Note: the PDK is modified. The flow below ran on ASAP7 with modified .lib files, in which the cells' delays, pin capacitances and power were randomly rescaled. The results are therefore not those of the original ASAP7. The other PDK files (.lef, .gds, wire RC) are unchanged.

[config.mk]
export PLATFORM = asap7
export DESIGN_NAME = mdu_controller
export DESIGN_NICKNAME = d
export VERILOG_FILES = /design/src/rtl/mdu_controller_pkg.sv /design/src/rtl/mdu_shift_step.sv /design/src/rtl/mdu_controller.sv
export SDC_FILE = /design/constraint.sdc
export NUM_CORES = 1
export LEC_CHECK = 0
export ABC_AREA = 1
export BC_NLDM_LIB_FILES = /design/modified/asap7sc7p5t_AO_RVT_FF_nldm_211120.lib /design/modified/asap7sc7p5t_INVBUF_RVT_FF_nldm_220122.lib /design/modified/asap7sc7p5t_OA_RVT_FF_nldm_211120.lib /design/modified/asap7sc7p5t_SIMPLE_RVT_FF_nldm_211120.lib /design/modified/asap7sc7p5t_SEQ_RVT_FF_nldm_220123.lib
export BUFFER_PORTS_ARGS = -buffer_cell BUFx2_ASAP7_75t_R
export CAP_MARGIN = 15
export CORE_AREA = 0.5 0.5 25.4 25.6
export CORNER = BC
export CTS_CLUSTER_DIAMETER = 20
export DETAILED_ROUTE_END_ITERATION = 8
export DIE_AREA = 0 0 25.9 26.1
export GPL_TIMING_DRIVEN = 0
export PLACE_DENSITY_LB_ADDON = 0.2
export RECOVER_POWER = 25
export SLEW_MARGIN = 20
export SYNTH_ARGS = -nofsm -noshare
export SYNTH_HDL_FRONTEND = slang
export SYNTH_SLANG_ARGS = --single-unit
export TNS_END_PERCENT = 10
[constraint.sdc]
# times in ps, capacitances in fF
create_clock -name clk -period 530 [get_ports clk]
set_input_delay 53 -clock clk [delete_from_list [all_inputs] [get_ports clk]]
set_output_delay 53 -clock clk [all_outputs]
set_load 1 [all_outputs]
[src/rtl/mdu_controller_pkg.sv]
`default_nettype none
// ============================================================================
// Module  : mdu_controller_pkg
// Brief   : Shared types for the multiply/divide unit (op codes, FSM states).
// Revision: 1.0
// ============================================================================
package mdu_controller_pkg;

  localparam int MDU_DATA_WIDTH = 32;
  localparam int MDU_ITER       = MDU_DATA_WIDTH;

  typedef enum logic [2:0] {
    MDU_MULT  = 3'd0,
    MDU_MULTU = 3'd1,
    MDU_DIV   = 3'd2,
    MDU_DIVU  = 3'd3,
    MDU_MFHI  = 3'd4,
    MDU_MFLO  = 3'd5,
    MDU_MTHI  = 3'd6,
    MDU_MTLO  = 3'd7
  } MduOp;

  typedef enum logic [1:0] {
    MDU_IDLE  = 2'd0,
    MDU_RUN   = 2'd1,
    MDU_FIXUP = 2'd2
  } MduState;

endpackage
`default_nettype wire

[src/rtl/mdu_shift_step.sv]
`default_nettype none
// ============================================================================
// Module  : mdu_shift_step
// Brief   : One combinational iteration of shift-add multiply / shift-subtract divide.
// Revision: 1.0
// ============================================================================
module mdu_shift_step #(
  parameter int DATA_WIDTH = 32
) (
  input  logic                  i_div,
  input  logic [DATA_WIDTH-1:0] i_acc,
  input  logic [DATA_WIDTH-1:0] i_work,
  input  logic [DATA_WIDTH-1:0] i_opnd,
  output logic [DATA_WIDTH-1:0] o_acc,
  output logic [DATA_WIDTH-1:0] o_work
);

  logic [DATA_WIDTH:0]   w_sum;
  logic [DATA_WIDTH:0]   w_trial;
  logic [DATA_WIDTH-1:0] w_diff;

  always_comb begin
    w_sum   = {1'b0, i_acc} + (i_work[0] ? {1'b0, i_opnd} : '0);
    w_trial = {i_acc, i_work[DATA_WIDTH-1]};
    // Remainder stays below the divisor, so the low bits of the difference suffice.
    w_diff  = w_trial[DATA_WIDTH-1:0] - i_opnd;
    o_acc   = w_sum[DATA_WIDTH:1];
    o_work  = {w_sum[0], i_work[DATA_WIDTH-1:1]};
    if (i_div) begin
      if (w_trial >= {1'b0, i_opnd}) begin
        o_acc  = w_diff;
        o_work = {i_work[DATA_WIDTH-2:0], 1'b1};
      end else begin
        o_acc  = w_trial[DATA_WIDTH-1:0];
        o_work = {i_work[DATA_WIDTH-2:0], 1'b0};
      end
    end
  end

endmodule
`default_nettype wire

[src/rtl/mdu_controller.sv]
`default_nettype none
// ============================================================================
// Module  : mdu_controller
// Brief   : Multi-cycle MULT/DIV sequencer owning HI/LO, with stall and flush handling.
// Revision: 1.0
// ============================================================================
module mdu_controller
  import mdu_controller_pkg::*;
#(
  parameter int DATA_WIDTH = MDU_ITER,
  parameter bit FAST_DIV0  = 1'b1
) (
  input  logic                  clk,
  input  logic                  rst,
  input  logic                  i_valid,
  input  logic [2:0]            i_op,
  input  logic [DATA_WIDTH-1:0] i_rs,
  input  logic [DATA_WIDTH-1:0] i_rt,
  input  logic                  i_flush,
  output logic                  o_ready,
  output logic                  o_stall,
  output logic [DATA_WIDTH-1:0] o_rd_data,
  output logic                  o_done,
  output logic                  o_busy
);

  localparam int C_CNT_W = (DATA_WIDTH > 1) ? $clog2(DATA_WIDTH) : 1;

  MduState               r_state, w_state_nxt;
  logic [C_CNT_W-1:0]    r_cnt;
  logic [DATA_WIDTH-1:0] r_hi, r_lo, r_acc, r_work, r_opnd;
  logic                  r_is_div, r_neg_res, r_neg_rem, r_div0;

  MduOp                  w_op;
  logic                  w_idle, w_accept, w_is_mul, w_is_div, w_signed;
  logic                  w_rs_neg, w_rt_neg, w_rt_zero, w_fast0;
  logic [DATA_WIDTH-1:0] w_rs_abs, w_rt_abs;
  logic [DATA_WIDTH-1:0] w_step_acc, w_step_work;
  logic [2*DATA_WIDTH-1:0] w_prod_fix;
  logic [DATA_WIDTH-1:0] w_quot_fix, w_rem_fix, w_res_hi, w_res_lo;

  assign w_op      = MduOp'(i_op);
  assign w_idle    = (r_state == MDU_IDLE);
  assign w_accept  = i_valid & w_idle & ~i_flush;
  assign w_is_mul  = (w_op == MDU_MULT) | (w_op == MDU_MULTU);
  assign w_is_div  = (w_op == MDU_DIV)  | (w_op == MDU_DIVU);
  assign w_signed  = (w_op == MDU_MULT) | (w_op == MDU_DIV);
  assign w_rs_neg  = w_signed & i_rs[DATA_WIDTH-1];
  assign w_rt_neg  = w_signed & i_rt[DATA_WIDTH-1];
  assign w_rs_abs  = w_rs_neg ? -i_rs : i_rs;
  assign w_rt_abs  = w_rt_neg ? -i_rt : i_rt;
  assign w_rt_zero = (i_rt == '0);
  assign w_fast0   = FAST_DIV0 & w_is_div & w_rt_zero;

  mdu_shift_step #(.DATA_WIDTH(DATA_WIDTH)) u_step (
    .i_div  (r_is_div),
    .i_acc  (r_acc),
    .i_work (r_work),
    .i_opnd (r_opnd),
    .o_acc  (w_step_acc),
    .o_work (w_step_work)
  );

  // Divide-by-zero leaves |rs| in the remainder path, so the normal remainder sign fix yields rs.
  assign w_prod_fix = r_neg_res ? -{r_acc, r_work} : {r_acc, r_work};
  assign w_quot_fix = r_div0 ? '1 : (r_neg_res ? -r_work : r_work);
  assign w_rem_fix  = r_neg_rem ? -r_acc : r_acc;
  assign w_res_hi   = r_is_div ? w_rem_fix  : w_prod_fix[2*DATA_WIDTH-1:DATA_WIDTH];
  assign w_res_lo   = r_is_div ? w_quot_fix : w_prod_fix[DATA_WIDTH-1:0];

  always_ff @(posedge clk) begin
    if (rst) r_state <= MDU_IDLE;
    else     r_state <= w_state_nxt;
  end

  always_comb begin
    w_state_nxt = r_state;
    o_ready     = w_idle;
    o_busy      = ~w_idle;
    o_done      = (r_state == MDU_FIXUP) & ~i_flush;
    o_stall     = i_valid & ~w_idle;
    o_rd_data   = '0;
    if (i_valid && w_idle) begin
      if (w_op == MDU_MFHI) o_rd_data = r_hi;
      if (w_op == MDU_MFLO) o_rd_data = r_lo;
    end
    case (r_state)
      MDU_IDLE:  if (w_accept && (w_is_mul || w_is_div))
                   w_state_nxt = w_fast0 ? MDU_FIXUP : MDU_RUN;
      MDU_RUN:   if (r_cnt == '0) w_state_nxt = MDU_FIXUP;
      MDU_FIXUP: w_state_nxt = MDU_IDLE;
      default:   w_state_nxt = MDU_IDLE;
    endcase
    if (i_flush && !w_idle) w_state_nxt = MDU_IDLE;
  end

  always_ff @(posedge clk) begin
    if (rst) begin
      r_cnt     <= '0;
      r_hi      <= '0;
      r_lo      <= '0;
      r_acc     <= '0;
      r_work    <= '0;
      r_opnd    <= '0;
      r_is_div  <= 1'b0;
      r_neg_res <= 1'b0;
      r_neg_rem <= 1'b0;
      r_div0    <= 1'b0;
    end else begin
      case (r_state)
        MDU_IDLE: if (w_accept) begin
          if (w_op == MDU_MTHI) r_hi <= i_rs;
          if (w_op == MDU_MTLO) r_lo <= i_rs;
          if (w_is_mul || w_is_div) begin
            r_cnt     <= C_CNT_W'(DATA_WIDTH - 1);
            r_opnd    <= w_rt_abs;
            r_acc     <= w_fast0 ? w_rs_abs : '0;
            r_work    <= w_rs_abs;
            r_is_div  <= w_is_div;
            r_neg_res <= w_rs_neg ^ w_rt_neg;
            r_neg_rem <= w_rs_neg;
            r_div0    <= w_is_div & w_rt_zero;
          end
        end
        MDU_RUN: if (!i_flush) begin
          r_acc  <= w_step_acc;
          r_work <= w_step_work;
          if (r_cnt != '0) r_cnt <= r_cnt - 1'b1;
        end
        MDU_FIXUP: if (!i_flush) begin
          r_hi <= w_res_hi;
          r_lo <= w_res_lo;
        end
        default: ;
      endcase
    end
  end

endmodule
`default_nettype wire
[asap7_excerpts/config.mk]
# Some lines of asap7/config.mk
# The design's config.mk overrides what is set with ?=.
export DONT_USE_CELLS          = *x1p*_ASAP7* *xp*_ASAP7*
export DONT_USE_CELLS          += SDF* ICG*
export PLACE_DENSITY ?= 0.60
export MIN_ROUTING_LAYER       ?= M2
export MIN_CLK_ROUTING_LAYER   ?= M4
export MAX_ROUTING_LAYER       ?= M7
[asap7_excerpts/tech.lef]
# Some lines of asap7/lef/asap7_tech_1x_201209.lef
LAYER M1
  TYPE ROUTING ;
  DIRECTION VERTICAL ;
  PITCH 0.036 ;
  WIDTH 0.018 ;
END M1
LAYER M2
  TYPE ROUTING ;
  DIRECTION HORIZONTAL ;
  WIDTH 0.018 ;
  PITCH 0.045 0.036 ;
END M2
LAYER M3
  TYPE ROUTING ;
  DIRECTION VERTICAL ;
  PITCH 0.036 ;
  WIDTH 0.018 ;
END M3
LAYER M4
  TYPE ROUTING ;
  DIRECTION HORIZONTAL ;
  PITCH 0.048 ;
  WIDTH 0.024 ;
END M4
LAYER M5
  TYPE ROUTING ;
  DIRECTION VERTICAL ;
  PITCH 0.048 ;
  WIDTH 0.024 ;
END M5
LAYER M6
  TYPE ROUTING ;
  DIRECTION HORIZONTAL ;
  PITCH 0.064 ;
  WIDTH 0.032 ;
END M6
LAYER M7
  TYPE ROUTING ;
  DIRECTION VERTICAL ;
  PITCH 0.064 ;
  WIDTH 0.032 ;
  TYPE ROUTING ;
  DIRECTION VERTICAL ;
END M7
# Some lines of asap7/lef/asap7sc7p5t_28_R_1x_220121a.lef
SITE asap7sc7p5t
  CLASS CORE ;
  SIZE 0.054 BY 0.270 ;
END asap7sc7p5t
[asap7_excerpts/setRC.tcl]
# Some lines of asap7/setRC.tcl
# Resistance in kohm and capacitance in fF, per um of wire. Final timing uses extracted values instead.
set_layer_rc -layer M2 -resistance 4.62311E-02 -capacitance 1.84542E-01
set_layer_rc -layer M3 -resistance 3.63251E-02 -capacitance 1.53955E-01
set_layer_rc -layer M4 -resistance 2.03083E-02 -capacitance 1.89434E-01
set_layer_rc -layer M5 -resistance 1.93005E-02 -capacitance 1.71593E-01
set_layer_rc -layer M6 -resistance 1.18619E-02 -capacitance 1.76146E-01
set_layer_rc -layer M7 -resistance 1.25311E-02 -capacitance 1.47030E-01
set_wire_rc -signal -resistance 3.23151E-02 -capacitance 1.73323E-01
set_wire_rc -clock -resistance 5.13971E-02 -capacitance 1.44549E-01
[asap7_excerpts/modified/cells.lib]
/* modified .lib (not the original values) */
/* Excerpt of the modified library that the flow read. It holds, for a selection of cell families,
   the type with the most total area after synthesis (run 1). Some cells of the worst setup path
   after layout (run 1) are included. Delay tables are given for some arcs of that path, cut to the
   rows and columns near its slews and loads. Further tables are examples, with their first few
   index points only. All files have the units and conditions of the first. Other cells, attributes
   and tables are omitted. */
/* /design/modified/asap7sc7p5t_AO_RVT_FF_nldm_211120.lib (modified) */
library (asap7sc7p5t_AO_RVT_FF_nldm_211120) {
  delay_model : table_lookup;
  capacitive_load_unit (1,ff);
  leakage_power_unit : "1pW";
  time_unit : "1ps";
  voltage_unit : "1V";
  nom_voltage : 0.77;
  lu_table_template (delay_template_7x7_x1) {
    variable_1 : input_net_transition;
    variable_2 : total_output_net_capacitance;
  }
  power_lut_template (power_template_7x7_x1) {
    variable_1 : input_transition_time;
    variable_2 : total_output_net_capacitance;
  }
  cell (AOI21x1_ASAP7_75t_R) {
    area : 0.11664;
    leakage_power () {
      value : 110.686;
    }
    pin (Y) {
      direction : output;
      function : "(!A1 * !B) + (!A2 * !B)";
      max_capacitance : 23.04;
      timing () {
        related_pin : "A2";
        timing_sense : negative_unate;
        timing_type : combinational;
        cell_rise (delay_template_7x7_x1) {
          index_1 ("20, 40");
          index_2 ("0.36, 0.72, 1.44");
          values ( \
            "15.9714, 17.9936, 21.7007", \
            "19.9808, 22.4177, 26.9086" \
          );
        }
      }
      internal_power () {
        related_pin : "B";
        when : "(!A1 * !A2)";
        rise_power (power_template_7x7_x1) {
          index_1 ("5, 10, 20");
          index_2 ("0.36, 0.72, 1.44");
          values ( \
            "0.19488, 0.197749, 0.200731", \
            "0.1916, 0.193192, 0.196", \
            "0.194147, 0.194717, 0.195739" \
          );
        }
      }
    }
    pin (A1) {
      direction : input;
      capacitance : 1.07862;
      rise_capacitance : 1.06425;
      fall_capacitance : 1.07862;
    }
    pin (A2) {
      direction : input;
      capacitance : 0.9481;
      rise_capacitance : 0.947291;
      fall_capacitance : 0.9481;
    }
    pin (B) {
      direction : input;
      capacitance : 1.08021;
      rise_capacitance : 1.08021;
      fall_capacitance : 1.07804;
    }
  }
}
/* /design/modified/asap7sc7p5t_INVBUF_RVT_FF_nldm_220122.lib (modified) */
library (asap7sc7p5t_INVBUF_RVT_FF_nldm_211120) {
  lu_table_template (delay_template_7x7_x1) {
    variable_1 : input_net_transition;
    variable_2 : total_output_net_capacitance;
  }
  cell (BUFx12f_ASAP7_75t_R) {
    area : 0.26244;
    pin (Y) {
      direction : output;
      function : "A";
      max_capacitance : 368.64;
      timing () {
        related_pin : "A";
        timing_sense : positive_unate;
        timing_type : combinational;
        cell_rise (delay_template_7x7_x1) {
          index_1 ("20, 40, 80");
          index_2 ("11.52, 23.04");
          values ( \
            "31.2494, 36.9588", \
            "37.3403, 43.1461", \
            "45.2991, 51.1861" \
          );
        }
      }
    }
    pin (A) {
      direction : input;
      capacitance : 2.75786;
      rise_capacitance : 2.75786;
      fall_capacitance : 2.75272;
    }
  }
  cell (BUFx2_ASAP7_75t_R) {
    area : 0.0729;
    leakage_power () {
      value : 126.989;
    }
    pin (Y) {
      direction : output;
      function : "A";
      max_capacitance : 92.16;
    }
    pin (A) {
      direction : input;
      capacitance : 0.611665;
      rise_capacitance : 0.611665;
      fall_capacitance : 0.611308;
    }
  }
  cell (BUFx6f_ASAP7_75t_R) {
    area : 0.1458;
    pin (Y) {
      direction : output;
      function : "A";
      max_capacitance : 184.32;
      timing () {
        related_pin : "A";
        timing_sense : positive_unate;
        timing_type : combinational;
        cell_rise (delay_template_7x7_x1) {
          index_1 ("20, 40");
          index_2 ("11.52, 23.04");
          values ( \
            "35.2667, 44.8702", \
            "41.6288, 51.2289" \
          );
        }
      }
    }
    pin (A) {
      direction : input;
      capacitance : 1.41315;
      rise_capacitance : 1.41315;
      fall_capacitance : 1.4094;
    }
  }
  cell (INVx1_ASAP7_75t_R) {
    area : 0.04374;
    leakage_power () {
      value : 33.2685;
    }
    pin (Y) {
      direction : output;
      function : "!A";
      max_capacitance : 46.08;
      timing () {
        related_pin : "A";
        timing_sense : negative_unate;
        timing_type : combinational;
        cell_fall (delay_template_7x7_x1) {
          index_1 ("10, 20, 40");
          index_2 ("2.88, 5.76");
          values ( \
            "14.5532, 23.0075", \
            "18.3794, 27.199", \
            "23.9287, 34.8799" \
          );
        }
      }
    }
    pin (A) {
      direction : input;
      capacitance : 0.765762;
      rise_capacitance : 0.765719;
      fall_capacitance : 0.765762;
    }
  }
}
/* /design/modified/asap7sc7p5t_OA_RVT_FF_nldm_211120.lib (modified) */
library (asap7sc7p5t_OA_RVT_FF_nldm_211120) {
  lu_table_template (delay_template_7x7_x1) {
    variable_1 : input_net_transition;
    variable_2 : total_output_net_capacitance;
  }
  cell (OA21x2_ASAP7_75t_R) {
    area : 0.10206;
    leakage_power () {
      value : 159.831;
    }
    pin (Y) {
      direction : output;
      function : "(A1 * B) + (A2 * B)";
      max_capacitance : 92.16;
      timing () {
        related_pin : "A1";
        timing_sense : positive_unate;
        timing_type : combinational;
        cell_rise (delay_template_7x7_x1) {
          index_1 ("5, 10, 20");
          index_2 ("1.44, 2.88");
          values ( \
            "30.2978, 35.1999", \
            "33.1288, 38.0321", \
            "38.5567, 43.4095" \
          );
        }
      }
    }
    pin (A1) {
      direction : input;
      capacitance : 0.69256;
      rise_capacitance : 0.683334;
      fall_capacitance : 0.69256;
    }
    pin (A2) {
      direction : input;
      capacitance : 0.726309;
      rise_capacitance : 0.726309;
      fall_capacitance : 0.726232;
    }
    pin (B) {
      direction : input;
      capacitance : 0.71268;
      rise_capacitance : 0.71268;
      fall_capacitance : 0.704762;
    }
  }
}
/* /design/modified/asap7sc7p5t_SIMPLE_RVT_FF_nldm_211120.lib (modified) */
library (asap7sc7p5t_SIMPLE_RVT_FF_nldm_250407) {
  lu_table_template (delay_template_7x7) {
    variable_1 : input_net_transition;
    variable_2 : total_output_net_capacitance;
  }
  power_lut_template (power_template_7x7) {
    variable_1 : input_transition_time;
    variable_2 : total_output_net_capacitance;
  }
  cell (AND2x2_ASAP7_75t_R) {
    area : 0.08748;
    cell_leakage_power : 119.72;
    leakage_power () {
      value : 119.72;
    }
    pin (Y) {
      direction : output;
      function : "(A * B)";
      max_capacitance : 92.16;
    }
    pin (A) {
      direction : input;
      capacitance : 0.695598;
      rise_capacitance : 0.695598;
      fall_capacitance : 0.68171;
    }
    pin (B) {
      direction : input;
      capacitance : 0.709724;
      rise_capacitance : 0.708651;
      fall_capacitance : 0.709724;
    }
  }
  cell (AND3x1_ASAP7_75t_R) {
    area : 0.08748;
    pin (Y) {
      direction : output;
      function : "(A * B * C)";
      max_capacitance : 46.08;
      timing () {
        related_pin : "A";
        timing_sense : positive_unate;
        timing_type : combinational;
        cell_rise (delay_template_7x7) {
          index_1 ("20, 40, 80");
          index_2 ("1.44, 2.88, 5.76");
          values ( \
            "27.3911, 32.8286, 42.5909", \
            "31.587, 37.1647, 47.1247", \
            "37.5182, 43.0371, 52.9662" \
          );
        }
      }
    }
    pin (A) {
      direction : input;
      capacitance : 0.803586;
      rise_capacitance : 0.802479;
      fall_capacitance : 0.803586;
    }
    pin (B) {
      direction : input;
      capacitance : 0.75331;
      rise_capacitance : 0.75331;
      fall_capacitance : 0.739569;
    }
    pin (C) {
      direction : input;
      capacitance : 0.793863;
      rise_capacitance : 0.793863;
      fall_capacitance : 0.779178;
    }
  }
  cell (MAJx2_ASAP7_75t_R) {
    area : 0.13122;
    cell_leakage_power : 127.088;
    leakage_power () {
      value : 127.088;
    }
    pin (Y) {
      direction : output;
      function : "(A * B) + (A * C) + (B * C)";
      max_capacitance : 92.16;
      timing () {
        related_pin : "A";
        timing_sense : positive_unate;
        timing_type : combinational;
        cell_rise (delay_template_7x7) {
          index_1 ("5, 10");
          index_2 ("1.44, 2.88, 5.76");
          values ( \
            "20.9322, 24.1708, 29.7109", \
            "22.7515, 25.985, 31.5116" \
          );
        }
      }
    }
    pin (A) {
      direction : input;
      capacitance : 0.59408;
      rise_capacitance : 0.59408;
      fall_capacitance : 0.593805;
    }
    pin (B) {
      direction : input;
      capacitance : 1.12563;
      rise_capacitance : 1.11569;
      fall_capacitance : 1.12563;
    }
    pin (C) {
      direction : input;
      capacitance : 0.969354;
      rise_capacitance : 0.967059;
      fall_capacitance : 0.969354;
    }
  }
  cell (NAND2x1_ASAP7_75t_R) {
    area : 0.08748;
    cell_leakage_power : 99.311;
    leakage_power () {
      value : 99.311;
    }
    pin (Y) {
      direction : output;
      function : "(!A) + (!B)";
      max_capacitance : 46.08;
      timing () {
        related_pin : "A";
        timing_sense : negative_unate;
        timing_type : combinational;
        cell_rise (delay_template_7x7) {
          index_1 ("5, 10, 20");
          index_2 ("0.72, 1.44");
          values ( \
            "10.3141, 12.9771", \
            "12.494, 15.1729", \
            "16.3514, 19.5389" \
          );
        }
      }
      internal_power () {
        related_pin : "B";
        rise_power (power_template_7x7) {
          index_1 ("5, 10");
          index_2 ("0.72, 1.44, 2.88");
          values ( \
            "0.233093, 0.254846, 0.274749", \
            "0.212594, 0.231467, 0.253419" \
          );
        }
      }
    }
    pin (A) {
      direction : input;
      capacitance : 1.1653;
      rise_capacitance : 1.1653;
      fall_capacitance : 1.12893;
    }
    pin (B) {
      direction : input;
      capacitance : 1.16699;
      rise_capacitance : 1.16526;
      fall_capacitance : 1.16699;
    }
  }
  cell (NOR2x1_ASAP7_75t_R) {
    area : 0.08748;
    cell_leakage_power : 63.7633;
    leakage_power () {
      value : 63.7633;
    }
    pin (Y) {
      direction : output;
      function : "(!A * !B)";
      max_capacitance : 46.08;
    }
    pin (A) {
      direction : input;
      capacitance : 1.28554;
      rise_capacitance : 1.24225;
      fall_capacitance : 1.28554;
    }
    pin (B) {
      direction : input;
      capacitance : 1.30294;
      rise_capacitance : 1.30294;
      fall_capacitance : 1.30063;
    }
  }
  cell (NOR3x1_ASAP7_75t_R) {
    area : 0.16038;
    pin (Y) {
      direction : output;
      function : "(!A * !B * !C)";
      max_capacitance : 46.08;
      timing () {
        related_pin : "B";
        timing_sense : negative_unate;
        timing_type : combinational;
        cell_rise (delay_template_7x7) {
          index_1 ("20, 40, 80");
          index_2 ("2.88, 5.76, 11.52");
          values ( \
            "21.9824, 31.4418, 50.1788", \
            "26.2845, 37.0558, 56.1541", \
            "32.1258, 45.3049, 67.2433" \
          );
        }
      }
    }
    pin (A) {
      direction : input;
      capacitance : 1.69357;
      rise_capacitance : 1.69357;
      fall_capacitance : 1.68801;
    }
    pin (B) {
      direction : input;
      capacitance : 1.64786;
      rise_capacitance : 1.58972;
      fall_capacitance : 1.64786;
    }
    pin (C) {
      direction : input;
      capacitance : 1.6015;
      rise_capacitance : 1.53703;
      fall_capacitance : 1.6015;
    }
  }
  cell (OR3x1_ASAP7_75t_R) {
    area : 0.08748;
    cell_leakage_power : 91.7364;
    leakage_power () {
      value : 91.7364;
    }
    pin (Y) {
      direction : output;
      function : "(A) + (B) + (C)";
      max_capacitance : 46.08;
      timing () {
        related_pin : "A";
        timing_sense : positive_unate;
        timing_type : combinational;
        cell_rise (delay_template_7x7) {
          index_1 ("5, 10");
          index_2 ("0.72, 1.44, 2.88");
          values ( \
            "12.1823, 14.7206, 19.4783", \
            "13.8985, 16.44, 21.2068" \
          );
        }
      }
    }
    pin (A) {
      direction : input;
      capacitance : 0.77136;
      rise_capacitance : 0.77136;
      fall_capacitance : 0.769911;
    }
    pin (B) {
      direction : input;
      capacitance : 0.723561;
      rise_capacitance : 0.709723;
      fall_capacitance : 0.723561;
    }
    pin (C) {
      direction : input;
      capacitance : 0.762596;
      rise_capacitance : 0.747132;
      fall_capacitance : 0.762596;
    }
  }
  cell (XOR2x2_ASAP7_75t_R) {
    area : 0.16038;
    cell_leakage_power : 220.808;
    leakage_power () {
      value : 220.808;
    }
    pin (Y) {
      direction : output;
      function : "(A * !B) + (!A * B)";
      max_capacitance : 92.16;
      timing () {
        related_pin : "A";
        timing_sense : non_unate;
        timing_type : combinational;
        cell_rise (delay_template_7x7) {
          index_1 ("5, 10");
          index_2 ("1.44, 2.88, 5.76");
          values ( \
            "31.9204, 35.4929, 41.5742", \
            "33.948, 37.5262, 43.6064" \
          );
        }
      }
    }
    pin (A) {
      direction : input;
      capacitance : 0.846452;
      rise_capacitance : 0.780911;
      fall_capacitance : 0.846452;
    }
    pin (B) {
      direction : input;
      capacitance : 0.919479;
      rise_capacitance : 0.919479;
      fall_capacitance : 0.91392;
    }
  }
}
/* /design/modified/asap7sc7p5t_SEQ_RVT_FF_nldm_220123.lib (modified) */
library (asap7sc7p5t_SEQ_RVT_FF_nldm_220123) {
  lu_table_template (delay_template_7x7) {
    variable_1 : input_net_transition;
    variable_2 : total_output_net_capacitance;
  }
  power_lut_template (passive_power_template_7x1) {
    variable_1 : input_transition_time;
  }
  cell (DFFHQNx1_ASAP7_75t_R) {
    area : 0.2916;
    leakage_power () {
      value : 131.107;
    }
    pin (QN) {
      direction : output;
      function : "IQN";
      max_capacitance : 46.08;
      timing () {
        related_pin : "CLK";
        timing_sense : non_unate;
        timing_type : rising_edge;
        cell_rise (delay_template_7x7) {
          index_1 ("20, 40");
          index_2 ("1.44, 2.88");
          values ( \
            "59.7762, 67.6725", \
            "65.1585, 73.052" \
          );
        }
      }
    }
    pin (CLK) {
      direction : input;
      capacitance : 0.454149;
      rise_capacitance : 0.450181;
      fall_capacitance : 0.454149;
      internal_power () {
        when : "(!D * !QN)";
        fall_power (passive_power_template_7x1) {
          index_1 ("5, 10, 20");
          values ( \
            "0.437963, 0.434428, 0.431281" \
          );
        }
      }
    }
    pin (D) {
      direction : input;
      capacitance : 0.540574;
      rise_capacitance : 0.540574;
      fall_capacitance : 0.538753;
    }
    ff (IQN,IQNN) {
      clocked_on : "CLK";
      next_state : "!D";
    }
  }
}
Results with the modified .lib:
The excerpt's cells in the synthesized netlist (run 1)
{"lib_cell": "DFFHQNx1", "count": 171, "total_area_um2": 49.864}
{"lib_cell": "NAND2x1", "count": 368, "total_area_um2": 32.193}
{"lib_cell": "AOI21x1", "count": 237, "total_area_um2": 27.644}
{"lib_cell": "NOR2x1", "count": 278, "total_area_um2": 24.319}
{"lib_cell": "XOR2x2", "count": 127, "total_area_um2": 20.368}
{"lib_cell": "OA21x2", "count": 194, "total_area_um2": 19.800}
{"lib_cell": "AND2x2", "count": 172, "total_area_um2": 15.047}
{"lib_cell": "INVx1", "count": 321, "total_area_um2": 14.041}
{"lib_cell": "BUFx2", "count": 133, "total_area_um2": 9.696}
{"lib_cell": "AND3x1", "count": 96, "total_area_um2": 8.398}
{"lib_cell": "MAJx2", "count": 30, "total_area_um2": 3.937}
{"lib_cell": "NOR3x1", "count": 12, "total_area_um2": 1.925}
{"lib_cell": "BUFx6f", "count": 12, "total_area_um2": 1.750}
{"lib_cell": "OR3x1", "count": 19, "total_area_um2": 1.662}
{"lib_cell": "BUFx12f", "count": 5, "total_area_um2": 1.312}
{"lib_cell": "types not in the excerpt (29)", "count": 657, "total_area_um2": 73.819}
{"lib_cell": "total", "count": 2832, "total_area_um2": 305.772}

Cell delays on the worst setup path of the routed design (run 1)
Loads are pin plus wire capacitance. Wire resistance can move a delay away from a plain table lookup.
{"block": "layout_launch", "path_kind": "reg-to-reg", "launch_clk_at_ps": 119.4}
{"lib_cell": "DFFHQNx1", "pins": "CLK -> QN", "edge_in_out": "rise -> rise", "input_wire_delay_ps": 0.0, "input_slew_ps": 21.4, "output_load_fF": 2.48, "arc_delay_ps": 65.7, "out_arrival_ps": 185.0}
{"lib_cell": "BUFx6f", "pins": "A -> Y", "edge_in_out": "rise -> rise", "input_wire_delay_ps": 0.4, "input_slew_ps": 34.6, "output_load_fF": 13.54, "arc_delay_ps": 40.7, "out_arrival_ps": 226.2}
{"lib_cell": "BUFx12f", "pins": "A -> Y", "edge_in_out": "rise -> rise", "input_wire_delay_ps": 2.3, "input_slew_ps": 33.2, "output_load_fF": 13.34, "arc_delay_ps": 34.4, "out_arrival_ps": 262.9}
{"lib_cell": "AND3x2", "pins": "A -> Y", "edge_in_out": "rise -> rise", "input_wire_delay_ps": 5.9, "input_slew_ps": 28.6, "output_load_fF": 4.35, "arc_delay_ps": 37.8, "out_arrival_ps": 306.5}
{"lib_cell": "AND3x1", "pins": "A -> Y", "edge_in_out": "rise -> rise", "input_wire_delay_ps": 0.6, "input_slew_ps": 25.3, "output_load_fF": 2.50, "arc_delay_ps": 32.5, "out_arrival_ps": 339.6}
{"lib_cell": "INVx1", "pins": "A -> Y", "edge_in_out": "rise -> fall", "input_wire_delay_ps": 0.3, "input_slew_ps": 24.8, "output_load_fF": 3.61, "arc_delay_ps": 21.9, "out_arrival_ps": 361.8}
{"lib_cell": "NOR3x1", "pins": "B -> Y", "edge_in_out": "fall -> rise", "input_wire_delay_ps": 0.4, "input_slew_ps": 30.0, "output_load_fF": 3.71, "arc_delay_ps": 26.8, "out_arrival_ps": 389.0}
{"lib_cell": "NOR2x1", "pins": "B -> Y", "edge_in_out": "rise -> fall", "input_wire_delay_ps": 0.5, "input_slew_ps": 38.1, "output_load_fF": 4.59, "arc_delay_ps": 30.5, "out_arrival_ps": 420.0}
{"lib_cell": "NOR2x1", "pins": "B -> Y", "edge_in_out": "fall -> rise", "input_wire_delay_ps": 0.4, "input_slew_ps": 45.8, "output_load_fF": 5.90, "arc_delay_ps": 39.3, "out_arrival_ps": 459.8}
{"lib_cell": "AND3x1", "pins": "A -> Y", "edge_in_out": "rise -> rise", "input_wire_delay_ps": 1.1, "input_slew_ps": 56.2, "output_load_fF": 5.50, "arc_delay_ps": 48.3, "out_arrival_ps": 509.2}
{"lib_cell": "NOR2x1", "pins": "B -> Y", "edge_in_out": "rise -> fall", "input_wire_delay_ps": 0.6, "input_slew_ps": 46.9, "output_load_fF": 3.07, "arc_delay_ps": 26.8, "out_arrival_ps": 536.5}
{"lib_cell": "AO21x1", "pins": "A1 -> Y", "edge_in_out": "fall -> fall", "input_wire_delay_ps": 0.6, "input_slew_ps": 33.1, "output_load_fF": 0.87, "arc_delay_ps": 37.1, "out_arrival_ps": 574.3}
{"lib_cell": "AO21x1", "pins": "B -> Y", "edge_in_out": "fall -> fall", "input_wire_delay_ps": 0.1, "input_slew_ps": 15.2, "output_load_fF": 1.73, "arc_delay_ps": 34.1, "out_arrival_ps": 608.5}
{"lib_cell": "AOI21x1", "pins": "A2 -> Y", "edge_in_out": "fall -> rise", "input_wire_delay_ps": 0.4, "input_slew_ps": 21.6, "output_load_fF": 0.81, "arc_delay_ps": 18.8, "out_arrival_ps": 627.6}
{"block": "layout_capture", "arrival_time_ps": 627.7, "required_time_ps": 633.1, "setup_slack_ps": 5.4}

Results with the modified .lib:
==> reports/qor.csv, run 1 <==
stage;metric;value;unit
status;outcome;finished clean;
timing;Slew HR;65.3;%
timing;period utilization;99.0;%
drt;wire length on M4;1.43;mm
critical_path;delay-heaviest family, CP;simple AND/OR/NAND/NOR gates;
drt;routed vias;26300;
timing;final worst slack;5.35;ps
place;gpl congestion;0.664;
timing;Max Clock Freq;1910;MHz
power_and_ir_drop;Peak supply drop;2.34;mV
drt;vias per cell;8.19;
critical_path;WP buf/inv;3;
final_layout;share of layout cells above drive strength 1;33.1;%
die;I/O Pins;107;
critical_path;Worst path max stage delay;66;ps
logic_synthesis;most frequent cell after synthesis;NAND2x1;
hold_path;Hold/Removal Path Class;input port to register;
critical_path;Setup crit end kind;register;
logic_synthesis;register area share after synthesis;16.3;%
timing;skew final;17.1;ps
drt;drt wl/cell;3.00;um
logic_synthesis;Yosys reg bits;171;
critical_path;most used cell, CP;NOR2x1;
global_route;Overflow after GRT;0;
logic_synthesis;Post-synth top flop;DFFHQNx1;
critical_path;R2R Path End;r_hi[3]$_SDFFE_PP0P_;
drt;Routed Antenna Nets;0;
final_layout;fillers;3441;
critical_path;reg2reg start;r_work[0]$_SDFFE_PP0P_;
critical_path;WP depth;13;
power_and_ir_drop;Leak;0.303;uW
die;Core Region;617;um2
global_route;largest net degree at the start of global routing;17;
timing;Worst-Margin Slew;111;ps
clock_network;TritonCTS clock tree;built;
critical_path;worst r2r path cells;13;
final_layout;ant diodes;0;
logic_synthesis;Yosys top cell area share;16.3;%
power_and_ir_drop;PD cells;5030;nW/um2
die;Die Y;26.1;um
timing;max-slew violations;0;
critical_path;kind of critical path;register to register;
place;pre-CTS WS;11.3;ps
critical_path;Max Fanout on Critical Path;6;
drt;DRC;0;
clock_network;cts bufs inserted;17;
drt;M2 Wirelength;3.52;mm
die;floorplan die width;25.9;um
clock_network;clk sinks;171;
timing;fin crit period;525;ps
logic_synthesis;mean post-synth cell area;0.108;um2
clock_network;clk buf depth;2;
logic_synthesis;Syn Std Cell Area;306;um2
logic_synthesis;synthesized instance count;2832;
timing;Final setup viols;0;
hold_path;hold path start;i_rs[29];
clock_network;H-tree Lvls;4;
clock_network;CTS root buf;BUFx8;
logic_synthesis;yosys warns;1;
logic_synthesis;Synth area leader;DFFHQNx1;
timing;Final Hold Viols;0;
drt;Total Routed Length;9.64;mm
critical_path;startpoint types;register;
clock_network;Clock Latency Late Sink;127;ps
timing;TNS Setup;0;ps
timing;hold_ws;2.59;ps
drt;initial drt markers;514;
global_route;first-pass GRT wire length;13.7;mm
global_route;gr usage total;17.0;%
critical_path;crit path max-delay cell type;DFFHQNx1;
critical_path;Worst EP arrival;628;ps
logic_synthesis;asr flop ratio synth;0;%
final_layout;final net count;3094;
job;Max-Cap Viols;0;
global_route;vias in the first global route;22900;
die;FP Rows;92;
final_layout;Area Growth Syn to Fin;8.36;%
place;PortBufs;103;
logic_synthesis;synth top area cells;DFFHQNx1 (16%), NAND2x1 (11%), AOI21x1 (9.0%), AO21x1 (8.9%), NOR2x1 (8.0%);
die;area of the die;676;um2
critical_path;worst reg-to-reg setup slack;5;ps
hold_path;WHS Path Cells;4;
hold_path;Hold Path Sink;r_hi[29]$_SDFFE_PP0P_;
logic_synthesis;synth cell count leaders;NAND2x1 (368), INVx1 (321), AO21x1 (310);
critical_path;crit-path cells;BUFx6f, BUFx12f, AND3x2, AND3x1, INVx1, NOR3x1, NOR2x1, NOR2x1, AND3x1, NOR2x1, AO21x1, AO21x1, AOI21x1;
logic_synthesis;post-synth net total;2905;
place;hpwl dp;8.00;mm
drt;DR WL M3;4.49;mm
die;starting density of the core;49.6;%
drt;TritonRoute pass-1 iters;5;
timing;RSZ-0062 raised after global routing;yes;
critical_path;critical path data required time;633;ps
clock_network;clock transition at the registers of the reported paths;21;ps
logic_synthesis;synth unique cells;44;
[cells by family (layout without fill, tap and decap cells)]
logic type	after synthesis	in the layout	share of synthesized area, %
adders and majority gates	32	32	1.42
AOI/OAI and AO/OA	895	895	31.8
buffers and inverters	509	709	9.83
and+or+nand+nor	1059	1059	31.9
DFF	171	171	16.3
xor gates and xnor gates	166	166	8.73
[metal layers]
metal / GRT usage [%] / part of all wire, % / vias up
M7: 0 / 0 / -
M6: 0.178 / 0.25 / 0
M5: 2.58 / 1.9 / 14
M4: 6.40 / 15 / 191
M3: 33.2 / 47 / 2072
M2: 40.5 / 36 / 14400
M1: - / - / 9698
[tightest hold or removal path, delay by kind of cell]
kind	cells	cell delay (ps)
AO/OA/AOI/OAI	2	53
buffers and inverters	2	41
[layout make-up]
cell class | instances | area (um2) | area share, %
clock buffers | 23 | 6.31 | 1.91
clock inverters | 7 | 0.860 | 0.260
plain buffers | 176 | 15.6 | 4.70
inverters | 333 | 14.8 | 4.46
well taps | 184 | 5.37 | 1.62
repair buffers | 170 | 12.5 | 3.76
flip-flops and latches | 171 | 49.9 | 15.0
multi-input cells | 2152 | 226 | 68.2
[through the flow]
| stage | instances | total power, uW | instance area [um2] | utilization (%) |
|---|---|---|---|---|
| finish | 3216 | 1670 | 331 | 53.7 |
| global route | 3216 | 1710 | 331 | 53.7 |
| CTS | 3210 | 1650 | 330 | 53.5 |
| detailed placement | 3119 | 1210 | 319 | 51.6 |
| global placement | 3119 | 1210 | 319 | 51.6 |
| floorplan | 2832 | 1070 | 306 | - |
[cells in the final DEF (no fill, tap or decap), types with 14 or more instances in the layout]
cell type / instances
BUFx16f: 17
AND4x1: 27
MAJx2: 30
NAND2x2: 20
NOR2x1: 277
BUFx3: 17
OR3x1: 19
NAND2x1: 365
OA21x2: 194
XOR2x2: 127
AOI21x1: 237
AOI221x1: 40
OAI21x1: 53
AND3x1: 96
AO22x1: 33
DFFHQNx1: 171
OR2x2: 14
XNOR2x2: 35
AND2x2: 172
NAND3x1: 19
BUFx2: 301
INVx1: 320
AO21x1: 309
[worst max-delay path by stage]
stage                                      start                      to
after floorplan           r_work[0]$_SDFFE_PP0P_  r_acc[19]$_SDFFE_PP0P_
after global placement    r_work[0]$_SDFFE_PP0P_  r_acc[19]$_SDFFE_PP0P_
after detailed placement  r_work[0]$_SDFFE_PP0P_  r_acc[19]$_SDFFE_PP0P_
after CTS                 r_work[0]$_SDFFE_PP0P_   r_hi[26]$_SDFFE_PP0P_
after global routing      r_work[0]$_SDFFE_PP0P_  r_acc[29]$_SDFFE_PP0P_
final                     r_work[0]$_SDFFE_PP0P_    r_hi[3]$_SDFFE_PP0P_
[sequential cells by signal, indices dropped and copies added, names as in the netlist]
signal and cells:
r_hi 32, r_neg_rem 1, r_neg_res 1, r_acc 32, r_div0 1, r_work 32, r_opnd 32, r_lo 32
r_state 2, r_cnt 5, r_is_div 1
[power breakdown]
part | switching (uW) | internal (uW) | total, uW
clock network | 227 | 211 | 439
registers | 27.9 | 313 | 341
logic | 599 | 289 | 888
total | 854 | 813 | 1670
[what timing repair did]
item                                    in CTS  in global routing
hold buffers                                61                  3
endpoints found under the setup margin       2                 16
resized for setup                            2                  9
hold endpoints to repair                    50                  3
cloned                                       0                  1
setup buffers                                0                  2
pin swaps                                    1                  7
No activity file was read; power rests on OpenSTA's default activity.
==> run 2, diff against run 1 <==
--- a/config.mk
+++ b/config.mk
@@ -5,15 +5,16 @@
 export SDC_FILE = /design/constraint.sdc
 export NUM_CORES = 1
 export LEC_CHECK = 0
-export ABC_AREA = 1
 export BC_NLDM_LIB_FILES = /design/modified/asap7sc7p5t_AO_RVT_FF_nldm_211120.lib /design/modified/asap7sc7p5t_INVBUF_RVT_FF_nldm_220122.lib /design/modified/asap7sc7p5t_OA_RVT_FF_nldm_211120.lib /design/modified/asap7sc7p5t_SIMPLE_RVT_FF_nldm_211120.lib /design/modified/asap7sc7p5t_SEQ_RVT_FF_nldm_220123.lib
 export BUFFER_PORTS_ARGS = -buffer_cell BUFx2_ASAP7_75t_R
 export CAP_MARGIN = 15
-export CORE_AREA = 0.5 0.5 25.4 25.6
+export CELL_PAD_IN_SITES_DETAIL_PLACEMENT = 1
+export CELL_PAD_IN_SITES_GLOBAL_PLACEMENT = 1
+export CORE_AREA = 0.5 0.5 24.3 24.5
 export CORNER = BC
 export CTS_CLUSTER_DIAMETER = 20
 export DETAILED_ROUTE_END_ITERATION = 8
-export DIE_AREA = 0 0 25.9 26.1
+export DIE_AREA = 0 0 24.8 25
 export GPL_TIMING_DRIVEN = 0
 export PLACE_DENSITY_LB_ADDON = 0.2
 export RECOVER_POWER = 25
Results with the modified .lib:
==> reports/qor.csv, run 2 <==
stage;metric;value;unit;change
status;outcome;finished, violations left;;
status;failing checks;setup timing;;
die;I/O Pins;107;;unchanged
timing;Final Hold Viols;0;;unchanged
critical_path;worst r2r path cells;13;;unchanged
timing;RSZ-0062 raised after global routing;yes;;
timing;Max Clock Freq;1640;MHz;-14%
critical_path;startpoint types;register;;
global_route;largest net degree at the start of global routing;19;;+2
final_layout;most frequent cells in the layout;BUFx2 (298), AO21x1 (212), OA211x2 (188);;
power_and_ir_drop;power share of the clock group;27.9;%;+1.6 points
global_route;first-pass GRT wire length;14.2;mm;+3.0%
critical_path;Max Fanout on Critical Path;10;;+4
drt;vias per cell;9.15;;+12%
critical_path;R2R Path End;r_acc[30]$_SDFFE_PP0P_;;
clock_network;H-tree Lvls;4;;unchanged
logic_synthesis;yosys warns;1;;unchanged
job;Max-Cap Viols;0;;unchanged
timing;final worst slack;-80.0;ps;-85.3 ps
power_and_ir_drop;PD cells;5300;nW/um2;+5.3%
drt;Total Routed Length;10.2;mm;+6.1%
power_and_ir_drop;Leak;0.299;uW;-1.3%
timing;TNS Setup;-3509;ps;-3509 ps
drt;drt wl/cell;3.73;um;+24%
die;Core Region;565;um2;-8.5%
logic_synthesis;Syn Std Cell Area;280;um2;-8.4%
final_layout;FF/Latch Area;49.9;um2;about the same
power_and_ir_drop;Sw Ratio;48.2;%;-3.1 points
logic_synthesis;synth top area cells;DFFHQNx1 (18%), XNOR2x2 (11%), OA211x2 (7.8%), AO21x1 (6.7%), OA21x2 (5.4%);;
final_layout;multi-input logic area;209;um2;-7.6%
critical_path;Worst path max stage delay;69;ps;+3 ps
logic_synthesis;asr flop ratio synth;0;%;unchanged
timing;period utilization;115;%;+16 points
logic_synthesis;synth unique cells;45;;+2.3%
critical_path;crit path max-delay cell type;OA211x2;;
clock_network;CTS root buf;BUFx8;;
place;PortBufs;102;;-0.97%
clock_network;clk sinks;171;;unchanged
logic_synthesis;register area share after synthesis;17.8;%;+1.5 points
place;hpwl dp;8.26;mm;+3.3%
timing;Final setup viols;99;;+99
final_layout;fillers;4095;;+19%
critical_path;critical path data required time;632;ps;about the same
timing;Slew HR;66.5;%;+1.2 points
final_layout;fin util;54.4;%;+0.75 points
hold_path;Hold Path Sink;r_opnd[30]$_SDFFE_PP0P_;;
die;floorplan die width;24.8;um;-4.2%
logic_synthesis;largest family of logic cells by synthesized area;compound AO/OA/AOI/OAI gates;;
timing;fin crit period;610;ps;+85.3 ps
die;starting density of the core;49.6;%;+0.054 points
final_layout;ant diodes;0;;unchanged
logic_synthesis;compound-gate portion of the synthesized area;33.4;%;+1.6 points
critical_path;kind of critical path;register to register;;
final_layout;share of layout cells above drive strength 1;51.8;%;+19 points
logic_synthesis;post-synthesis simple-gate area fraction;25.0;%;-7.0 points
hold_path;hold path start;i_rt[30];;
logic_synthesis;Synth area leader;DFFHQNx1;;
die;area of the die;620;um2;-8.3%
final_layout;final net count;2627;;-15%
critical_path;reg2reg start;r_work[0]$_SDFFE_PP0P_;;
critical_path;crit-path cells;BUFx6f, BUFx3, INVx1, BUFx4f, BUFx6f, OA211x2, AO21x1, AND3x1, AO221x1, AO221x1, XOR2x2, AO21x1, OA211x2;;
logic_synthesis;XOR/XNOR share of the synthesized area;14.6;%;+5.9 points
power_and_ir_drop;net switching power;784;uW;-8.2%
hold_path;WHS Path Cells;3;;-1
final_layout;final cell count without fillers;2743;;-15%
drt;initial drt markers;575;;+12%
global_route;Overflow after GRT;0;;unchanged
global_route;gr usage total;19.5;%;+2.4 points
clock_network;clock transition at the registers of the reported paths;22;ps;about the same
die;Die Y;25;um;-4.2%
place;gpl congestion;0.661;;-0.48%
critical_path;Setup crit end kind;register;;
clock_network;clk buf depth;2;;unchanged
die;FP Rows;88;;-4.3%
logic_synthesis;post-synthesis adder-cell area fraction;1.50;%;+0.084 points
power_and_ir_drop;P_int;844;uW;+3.8%
critical_path;Worst EP arrival;712;ps;+84 ps
power_and_ir_drop;Peak supply drop;2.94;mV;+26%
global_route;vias in the first global route;22300;;-2.4%
logic_synthesis;synthesized instance count;2373;;-16%
clock_network;Clock Latency Late Sink;123;ps;-4 ps
logic_synthesis;Post-synth top flop;DFFHQNx1;;
drt;routed vias;25100;;-4.7%
logic_synthesis;Yosys reg bits;171;;unchanged
power_and_ir_drop;combinational power share;51.2;%;-2.1 points
clock_network;TritonCTS clock tree;built;;
timing;max-slew violations;0;;unchanged
logic_synthesis;mean post-synth cell area;0.118;um2;+9.3%
timing;skew final;10.1;ps;-6.97 ps
hold_path;Hold/Removal Path Class;input port to register;;
logic_synthesis;most frequent cell after synthesis;AO21x1;;
power_and_ir_drop;Pwr Total;1630;uW;-2.4%
timing;Worst-Margin Slew;107;ps;-3.69 ps
logic_synthesis;synth cell count leaders;AO21x1 (216), OA211x2 (188), XNOR2x2 (184);;
drt;TritonRoute pass-1 iters;4;;-1
power_and_ir_drop;Flop pwr share;20.9;%;+0.5 points
drt;Routed Antenna Nets;0;;unchanged
place;Post-Place Cells;2651;;-15%
critical_path;worst reg-to-reg setup slack;-80;ps;-85 ps
clock_network;cts bufs inserted;17;;unchanged
logic_synthesis;Yosys top cell area share;17.8;%;+1.5 points
drt;DRC;0;;unchanged
logic_synthesis;post-synth net total;2446;;-16%
final_layout;most common cell after layout, fill and taps aside;BUFx2;;
final_layout;Area Growth Syn to Fin;9.75;%;
-- run 2: changes by cell type after synthesis, sizes merged, moves of 34 or more --
cell and change:
NAND2 -218, INV -214, AOI21 -203, OA211 +178, NOR2 -163, XNOR2 +151, AO21 -94, OR3 +64
XOR2 -62, OA22 +51, OA21 -46, OR2 +37, BUF +34
-- run 2: area by class of cell --
| cell class | count | area share (%) |
|---|---|---|
| sequential | 171 | 16.2 |
| tap | 176 | 1.67 |
| clock inverter | 13 | 0.707 |
| multi-input combinational | 1873 | 68.0 |
| clock buffer | 19 | 1.89 |
| buffer | 208 | 5.64 |
| timing repair buffer | 164 | 4.13 |
| inverter | 119 | 1.77 |
-- run 2: routing by layer --
layer | wire (um) | share of wire [%] | global-route usage (%) | up-vias
M7 | 0 | 0 | 0 | -
M6 | 3 | 0.029 | 0 | 0
M5 | 586 | 5.7 | 7.60 | 4
M4 | 1170 | 11 | 3.95 | 272
M3 | 5140 | 50 | 41.7 | 1975
M2 | 3330 | 33 | 41.0 | 14000
M1 | - | - | - | 8835
-- run 2: cells by family after synthesis --
family                     Yosys count
and+or+nand+nor                    774
buffers and inverters              329
xor gates and xnor gates           255
AOI/OAI and AO/OA                  813
DFF                                171
adders and majority gates           31
-- run 2: timing repair --
item,CTS,global route
hold buffers,28,0
gates cloned,1,0
gates resized for setup,21,29
hold endpoints to repair,20,0
pin swaps,24,22
setup buffers,19,14
endpoints found under the setup margin,103,126
-- run 2: critical path, delay by kind of cell (launching register included) --
kind	cells	cell delay [ps]
flip-flops	1	65
buffers and inverters	5	185
XOR/XNOR	1	36
AO/OA/AOI/OAI	6	273
AND/OR/NAND/NOR	1	22
-- run 2: worst max-delay path by stage --
stage,from,endpoint,slack (ps),depth (start not counted)
finish,r_work[0]$_SDFFE_PP0P_,r_acc[30]$_SDFFE_PP0P_,-80,13
global route,r_work[0]$_SDFFE_PP0P_,r_acc[19]$_SDFFE_PP0P_,-89,16
CTS,r_work[0]$_SDFFE_PP0P_,r_acc[19]$_SDFFE_PP0P_,-85,16
detailed placement,r_work[0]$_SDFFE_PP0P_,r_acc[31]$_SDFFE_PP0P_,-162,16
global placement,r_work[0]$_SDFFE_PP0P_,r_acc[31]$_SDFFE_PP0P_,-160,16
floorplan,r_work[0]$_SDFFE_PP0P_,r_acc[31]$_SDFFE_PP0P_,-82,16
-- run 2: power by group through the flow --
stage / combinational, uW / clock (uW) / sequential (uW)
floorplan: 638 / 0 / 346
global placement: 784 / 0 / 350
detailed placement: 791 / 0 / 351
CTS: 811 / 454 / 339
global route: 853 / 471 / 341
finish: 834 / 454 / 340
-- run 2: stage by stage --
| step | instance area (um2) | hold slack, ps | setup WS (ps) |
|---|---|---|---|
| floorplan | 281 | 61.6 | -82.0 |
| global placement | 293 | 65.1 | -160 |
| detailed placement | 293 | 65.2 | -162 |
| CTS | 306 | 0.340 | -85.2 |
| global route | 307 | 1.41 | -88.6 |
| finish | 307 | 5.43 | -80.0 |
